`config.mk`:
```
export PLATFORM = asap7
export DESIGN_NAME = fifo_wr_arbiter
export DESIGN_NICKNAME = d
export VERILOG_FILES = /design/src/rtl/fifo_pkg.sv /design/src/rtl/rr_arbiter.sv /design/src/rtl/fifo_wr_arbiter.sv
export SDC_FILE = /design/constraint.sdc
export NUM_CORES = 1
export LEC_CHECK = 0
export BUFFER_PORTS_ARGS = -buffer_cell BUFx2_ASAP7_75t_R
export CORE_MARGIN = 0.75
export CORE_UTILIZATION = 42
export CORNER = BC
export DETAILED_ROUTE_END_ITERATION = 16
export PLACE_DENSITY = 0.76
export SLEW_MARGIN = 20
export SYNTH_ARGS = -nofsm -noshare
export SYNTH_HDL_FRONTEND = slang
export SYNTH_SLANG_ARGS = --single-unit
```
`constraint.sdc`:
```
# times in ps, capacitances in fF
create_clock -name w_clk -period 150 [get_ports w_clk]
set_clock_uncertainty 20 [all_clocks]
set_input_delay 22.5 -clock w_clk [delete_from_list [all_inputs] [get_ports w_clk]]
set_output_delay 22.5 -clock w_clk [all_outputs]
set_load 1 [all_outputs]
```
`src/rtl/fifo_pkg.sv`:
```
// Shared FIFO helpers: Gray conversions and depth, used by both pointer sides.
package fifo_pkg;

  localparam int MaxPtrW = 32;

  function automatic logic [MaxPtrW-1:0] bin2gray(
    input logic [MaxPtrW-1:0] b
  );
    return b ^ (b >> 1);
  endfunction

  function automatic logic [MaxPtrW-1:0] gray2bin(
    input logic [MaxPtrW-1:0] g
  );
    logic [MaxPtrW-1:0] b;
    b = '0;
    b[MaxPtrW-1] = g[MaxPtrW-1];
    for (int i = MaxPtrW - 2; i >= 0; i--) begin
      b[i] = b[i+1] ^ g[i];
    end
    return b;
  endfunction

  function automatic int fifo_depth(input int addr_bits);
    return 1 << addr_bits;
  endfunction

  function automatic int idx_width(input int n);
    return (n > 1) ? $clog2(n) : 1;
  endfunction

endpackage

```
`src/rtl/rr_arbiter.sv`:
```
// Combinational round-robin arbiter: first request at or after the
// priority pointer wins, wrapping modulo Requesters.
module rr_arbiter
  import fifo_pkg::*;
#(
  parameter int Requesters = 2,
  localparam int IW = idx_width(Requesters)
) (
  input  logic [Requesters-1:0] req_i,
  input  logic [IW-1:0]         prio_i,
  output logic [Requesters-1:0] grant_o
);

  logic found;
  int   idx;

  always_comb begin
    grant_o = '0;
    found   = 1'b0;
    idx     = 0;
    for (int i = 0; i < Requesters; i++) begin
      idx = int'(prio_i) + i;
      if (idx >= Requesters) begin
        idx = idx - Requesters;
      end
      if (!found && req_i[idx]) begin
        grant_o[idx] = 1'b1;
        found        = 1'b1;
      end
    end
  end

endmodule

```
`src/rtl/fifo_wr_arbiter.sv`:
```
// FIFO write-side controller: round-robin write port sharing, pointers, full.
// Optional almost_full flag under FIFO_WR_ARB_ALMOST_FULL_EN.
module fifo_wr_arbiter
  import fifo_pkg::*;
#(
  parameter int Width      = 4,
  parameter int Address    = 2,
  parameter int Requesters = 2
) (
  input  logic                        w_clk,
  input  logic                        w_rst,
  input  logic [Requesters-1:0]       req,
  input  logic [Requesters*Width-1:0] req_data,
  output logic [Requesters-1:0]       grant,
  output logic                        w_en,
  output logic [Width-1:0]            w_data,
  output logic [Address:0]            w_addr,
  output logic [Address:0]            w_ptr_gray,
  input  logic [Address:0]            r_ptr_gray_sync,
  output logic                        full,
  output logic                        almost_full
);

  localparam int PW = Address + 1;
  localparam int IW = idx_width(Requesters);
  localparam logic [PW-1:0] FullMask = PW'(3) << (Address - 1);

  logic [PW-1:0]         w_addr_q, w_addr_d;
  logic [PW-1:0]         w_gray_q, w_gray_d;
  logic                  full_q, full_d;
  logic [IW-1:0]         prio_q, prio_d;
  logic [IW-1:0]         gidx;
  logic [Requesters-1:0] req_v;

  // Full or reset blocks every grant, so nothing is accepted in those cycles.
  assign req_v = req & {Requesters{~(full_q | w_rst)}};

  rr_arbiter #(
    .Requesters(Requesters)
  ) u_rr (
    .req_i  (req_v),
    .prio_i (prio_q),
    .grant_o(grant)
  );

  assign w_en = |grant;

  always_comb begin
    w_data = '0;
    gidx   = '0;
    for (int i = 0; i < Requesters; i++) begin
      if (grant[i]) begin
        w_data = w_data | req_data[i*Width +: Width];
        gidx   = IW'(i);
      end
    end
  end

  always_comb begin
    prio_d = prio_q;
    if (w_en) begin
      if (gidx == IW'(Requesters - 1)) begin
        prio_d = '0;
      end else begin
        prio_d = gidx + IW'(1);
      end
    end
  end

  assign w_addr_d = w_addr_q + PW'(w_en);
  assign w_gray_d = PW'(bin2gray(MaxPtrW'(w_addr_d)));
  assign full_d   = (w_gray_d == (r_ptr_gray_sync ^ FullMask));

  always_ff @(posedge w_clk or posedge w_rst) begin
    if (w_rst) begin
      w_addr_q <= '0;
      w_gray_q <= '0;
      full_q   <= 1'b0;
      prio_q   <= '0;
    end else begin
      w_addr_q <= w_addr_d;
      w_gray_q <= w_gray_d;
      full_q   <= full_d;
      prio_q   <= prio_d;
    end
  end

  assign w_addr     = w_addr_q;
  assign w_ptr_gray = w_gray_q;
  assign full       = full_q;

`ifdef FIFO_WR_ARB_ALMOST_FULL_EN
  logic [PW-1:0] r_bin;
  logic [PW-1:0] occ;
  logic          af_q, af_d;

  assign r_bin = PW'(gray2bin(MaxPtrW'(r_ptr_gray_sync)));
  assign occ   = w_addr_d - r_bin;
  assign af_d  = (occ >= PW'(fifo_depth(Address) - 1));

  always_ff @(posedge w_clk or posedge w_rst) begin
    if (w_rst) begin
      af_q <= 1'b0;
    end else begin
      af_q <= af_d;
    end
  end

  assign almost_full = af_q;
`else
  assign almost_full = 1'b0;
`endif

endmodule

```
### Yosys cells after proc, flatten, opt, wreduce, memory -nomap -nowiden

Cells that the tools add are included.

* word-level logic and storage cells: 47
* bits of input ports: 15
* output and inout port bits: 15
* register bits after elaboration: 8

* muxes and demuxes: 19
* equal/unequal tests: 1
* $lt $le $gt $ge: 6
* bitwise logic cells: 7
* reductions and logical operators: 5
* add/sub/neg operators: 5

Operators with widths (number)
* $ge 32x1->1 const B: 2
* $lt 32x3->1 const B: 2
* $mux 32: 2
* $ge 32x3->1 const B: 1
* $sub 32x3->32 const B: 1
* $mux 1: 11
* $mux 4: 2
* $mux 2: 2
* $or 4x4->4: 1
* $add 3x1->3: 1
* $eq 3x3->1: 1
* $logic_and 1x1->1: 3
* $sub 1x2->3 const B: 1
* $xor 3x2->3: 1
* $add 1x1->2 const B: 1
* $and 2x2->2: 1
* $demux 1 s1: 2
* $ge 1x2->1 const B: 1
* $not 2->2: 1
* $or 2x2->2: 1
* $reduce_or 2->1: 1
* $add 1x1->1 const B: 1
* $logic_not 1->1: 1
* $not 1->1: 1
* $or 1x1->1: 1

### Depth between registers and ports, before layout

* depth after elaboration: 14
* gate-level depth with buffers: 6
* depth with buffers taken out: 5

### Cells and area by module

Synthesis repeated with hierarchy kept, for this count alone.

* cells, all modules: 59
* area total of the unflattened synthesis: 7.523 µm²

By module, submodules not included
* fifo_wr_arbiter: times used 1, area each 7.246 µm², cells an instance 56
* rr_arbiter: times used 1, area each 0.277 µm², cells an instance 3

### Least setup slack after synthesis

Ideal clock, no wire load.

* kind: reg2reg
* from: register w_addr_q[1], in the netlist w_addr[1]
* to: register full_q, in the netlist full
* arrival time: 134.7 ps
* cell stages (with the launch flop): 6
* setup slack: -19.4 ps
* setup time: 14.7 ps
* cells stage by stage: DFFASRHQNx1 INVx2 OR4x1 AO22x2 AND4x2 NOR2x2

* cells in the longest elaborated chain, start to end: 3

Ends and longest elaborated chain
* start, declared: line fifo_wr_arbiter.sv:28 `logic [PW-1:0] w_addr_q, w_addr_d;`
* start signal, assigned: line fifo_wr_arbiter.sv:81 `w_addr_q <= w_addr_d;`
* $add 3x1->3: line fifo_wr_arbiter.sv:70 `assign w_addr_d = w_addr_q + PW'(w_en);`
* $xor 3x2->3: line fifo_pkg.sv:9 `return b ^ (b >> 1);`
* $eq 3x3->1: line fifo_wr_arbiter.sv:72 `assign full_d = (w_gray_d == (r_ptr_gray_sync ^ FullMask));`
* named net full_d: line fifo_wr_arbiter.sv:30 `logic full_q, full_d;`
* end signal, assigned: line fifo_wr_arbiter.sv:83 `full_q <= full_d;`
* end, declared: line fifo_wr_arbiter.sv:30

The timed path passes the listed nets, and every way through them passes these cells.
A chain may end at the register's enable or synchronous reset.

### Worst setup path after layout

* from: register full_q, in the netlist full
* to: output port w_data[0]

* cells in the longest elaborated chain, start to end: 13
* elaborated cells between the ends (all ways): 18

Ends and longest elaborated chain
* $or 1x1->1 *: line fifo_wr_arbiter.sv:36 `assign req_v = req & {Requesters{~(full_q | w_rst)}};`
* $not 1->1 *: line fifo_wr_arbiter.sv:36
* $and 2x2->2 *: line fifo_wr_arbiter.sv:36
* $mux 1 (implied by the code) (3 in a row): line rr_arbiter.sv:26 `if (!found && req_i[idx]) begin`
* $mux 1: line rr_arbiter.sv:26
* $logic_not 1->1: line rr_arbiter.sv:26
* $logic_and 1x1->1: line rr_arbiter.sv:26
* $mux 2 *: line rr_arbiter.sv:26
* $mux 4: line fifo_wr_arbiter.sv:52 `if (grant[i]) begin`
* $or 4x4->4: line fifo_wr_arbiter.sv:53 `w_data = w_data | req_data[i*Width +: Width];`
* $mux 4 *: line fifo_wr_arbiter.sv:52
* end, declared: line fifo_wr_arbiter.sv:16 `output logic [Width-1:0] w_data,`

Every way passes the cells marked *; elsewhere a longest branch is shown, timed or not. The select of a mux whose other input is x is not followed.

==> flow_results.org <==
** Logic synthesis
- Ranked by total cell area, the synthesized netlist is headed by DFFASRHQNx1_ASAP7_75t_R (33%), OR4x1_ASAP7_75t_R (7.6%), AO22x1_ASAP7_75t_R (6.5%), XNOR2x2_ASAP7_75t_R (6.0%), XNOR2x1_ASAP7_75t_R (4.4%).
- Dominant combinational cell family by area after synthesis :: simple AND/OR/NAND/NOR gates
- Number of distinct library cells after synthesis :: 29
- Summing every instance area after synthesis gives 8.02 um^2.
- Gate count after technology mapping :: 60
- Summing the areas of all xor and xnor instances in the mapped netlist gives 12.4% of the synthesized area.
- Sorting the synthesized cells by how often they occur yields DFFASRHQNx1_ASAP7_75t_R (7), INVx1_ASAP7_75t_R (7), OR4x1_ASAP7_75t_R (6).
- The share of synthesized area in the top cell type comes to 33.1%.
- The average instance in the mapped netlist occupies 0.134 um^2.
- Adder-cell share of the synthesized area :: 0%
- #FFs+latches synth :: 7
- Of all flip-flops after synthesis, the portion carrying an async set or reset was 100%.
- Post-synthesis share of cell area spent on and, or, nand and nor gates :: 21.5%
- Dominant cell type by area after synthesis :: DFFASRHQNx1_ASAP7_75t_R
- Ys Warns :: 1
- Leading register cell type out of synthesis :: DFFASRHQNx1_ASAP7_75t_R
- The synthesized netlist devotes 19.1% of its cell area to compound gates.
- Sequential elements use 33.1% of the synthesized area.

** Floorplanning
- The die covers 34.4 um^2.
- The die is 5.87 um tall.
- Count of boundary I/O pins :: 30
- The core region is 17.5 um^2.
- Once the floorplan was initialized, standard cells occupied 45.8% of the core.
- After floorplanning, the core was divided into 15 placement rows.
- From left edge to right edge, the die measures 5.87 um.

** Placed design
- Counting tap cells, the placed design contains a total of 128 instances.
- Number of buffers added on ports :: 28
- The wire-length estimate of the detail-placed layout is 145 um.
- Final GP Congestion :: 0.503

** Routing
- In the routed design, unresolved DRC markers number 0.
- Violation count after the first detailed-route iteration :: 8
- Number of vias in the routed layout :: 732
- DRT antenna net count :: 0
- WL final :: 177 um
- In the routed layout, each cell is associated on average with a via count of 5.19.
- Dividing the detail-routed wire length by the instance count gives 1.26 um.
- Pre-antenna DRT Iters :: 2

** GRT
- The first global-routing pass estimated 296 um of wire.
- Entering global routing, the biggest net connects 8 pins.
- Overall global routing resource usage :: 6.81%
- The via count of the first global-routing pass was 752.
- Leftover overflow at the end of global routing :: 0

** STA
- Worst hold margin :: 2.37 ps
- Final Setup Violations :: 17
- Measured against its own limit, the worst slew margin works out to 90.3%.
- Setup repair after global routing could not meet its margin everywhere.
- The final hold violation count was 0.
- Period utilization :: 131%
- Final Slew Violations :: 0
- Setup slack on the critical path of the routed design comes to -47.1 ps.
- Time the worst path needs with I/O delays and setup :: 197 ps
- Worst-margin pin slew :: 31.1 ps
- Based on the critical path, the design can be clocked at up to 5070 MHz.

** Outcome
- Violations in the final reports :: negative setup slack
- Result of the run :: finished, violations left

** Clocking
- TritonCTS clock tree :: done
- The clock reaches the later pin of the worst-skew pair after 28 ps.
- Clock Tree Buf Depth :: 2
- CTS built an H-tree with a depth of 1.
- The tree built by TritonCTS fans out to 7 sinks.
- Number of CTS-inserted buffers :: 3
- CTS clock-pin slew for the worst setup and hold paths :: 12 ps
- Clock root buffer master :: BUFx2_ASAP7_75t_R

** Power
- Dividing total power by cell area gives a power density of 55200 nW/um^2.
- For this design the static power due to leakage is 0.00797 uW.
- Worst voltage drop across the vdd grid :: 12200 uV

** Setup path
- STA classifies the critical path endpoint as a primary output.
- The largest single stage delay on the critical path is 42 ps.
- Along the worst path, the maximum fanout reaches 6.
- Slowest CP cell :: DFFASRHQNx1_ASAP7_75t_R
- The setup check on the worst reg-to-reg path leaves a slack of -30 ps.
- Data on the critical path is required at its endpoint by 108 ps.
- The endpoint identified for the worst register-to-register timing path is full.
- STA classifies the critical path startpoint as a register.
- The number of cells on the worst reg-to-reg path is 6.
- Walking the worst path, the cells encountered are AND2x2 -> OA211x2 -> AO22x1 -> BUFx3.
- In this design, the largest share of critical-path delay is due to compound AO/OA/AOI/OAI gates.
- The number of buffers and inverters on the critical path is 1.
- Class of the most critical setup path :: reg -> out
- Data on the critical path arrives at its endpoint at 155 ps.
- In this run the critical register-to-register path is launched from full.

** Hold path
- Hold crit path type :: in -> async

** Layout
- For this run, the post-layout net count is 127.
- Number of diodes :: 0
- Area added between synthesis and finish :: 66.7%
- The count of cells in the finished layout, fillers not included, comes to 141.
- Cells with a size suffix above 1 make up 65.8% of the layout.

** Flow run
- The tool flagged a number of max-cap violations equal to 0.
## worst max path at each step
stage                     end  startpoint  depth (start not counted)
detailed placement  w_data[1]        full                          4
floorplan                full   w_addr[1]                          5
CTS                 w_data[0]        full                          4
finish              w_data[0]        full                          4
global placement    w_data[0]        full                          4
global route        w_data[0]        full                          4
## per-stage QoR
stage | util [%] | TNS, ps | total power, uW | cell area [um^2] | setup WS, ps
global placement | 66.2 | -172 | 536 | 11.6 | -23.5
floorplan | - | -96.1 | 424 | 8.38 | -19.4
global route | 76.4 | -477 | 763 | 13.4 | -52.7
finish | 76.4 | -409 | 738 | 13.4 | -47.1
detailed placement | 66.2 | -188 | 541 | 11.6 | -25.8
CTS | 75.8 | -377 | 734 | 13.3 | -44.8
## registers in the layout, indices dropped and copies added, names as in the netlist
signal      flops
w_addr          3
full            1
w_ptr_gray      2
prio_q          1
## layout make-up
type,instances,area (um^2)
multi-input cells,35,4.36
repair buffers,46,4.08
tie cells,8,0.350
fillers,104,4.13
clock buffers,4,0.452
well taps,30,0.875
inverters,11,0.598
flip-flops and latches,7,2.65
## routing by layer
layer	wire length, um	vias up	track usage (%)
M1	-	292	-
M2	57	379	12.6
M3	90	44	14.0
M4	14	17	1.87
M5	15	0	4.93
M6	0	0	0
M7	0	-	0
## cells by family after synthesis
logic type,after synthesis
xor gates and xnor gates,6
other,2
DFF,7
buffers and inverters,16
AOI/OAI and AO/OA,12
and+or+nand+nor,17
## layout by cell type, fill, tap and decap left out, types with 2 or more instances in the layout
master / instances
XNOR2x1_ASAP7_75t_R: 2
OR4x1_ASAP7_75t_R: 6
AO21x1_ASAP7_75t_R: 2
DFFASRHQNx1_ASAP7_75t_R: 7
INVx1_ASAP7_75t_R: 6
BUFx2_ASAP7_75t_R: 23
INVx2_ASAP7_75t_R: 3
OAI21x1_ASAP7_75t_R: 2
BUFx3_ASAP7_75t_R: 20
BUFx6f_ASAP7_75t_R: 6
AO22x2_ASAP7_75t_R: 4
XNOR2x2_ASAP7_75t_R: 3
TIEHIx1_ASAP7_75t_R: 7
OA211x2_ASAP7_75t_R: 2
AND4x1_ASAP7_75t_R: 2
## tightest hold or removal path: cells and delay by family
| kind | cells | cell delay, ps |
|---|---|---|
| buffers and inverters | 4 | 50 |
## where the power goes
part	internal (uW)	switching [uW]	total, uW	leakage (uW)
sequential	129	27.2	156	0.000815
clock	71.1	27.6	98.7	0.000359
combinational	299	185	484	0.00680
## what timing repair did
item,4_1_cts,5_1_grt
hold endpoints to repair,8,0
setup endpoints to repair,16,18
setup buffers,6,2
pin swaps,6,2
gates cloned,0,0
hold buffers,2,0
gates resized for setup,20,1
No activity file was read; power rests on OpenSTA's default activity.
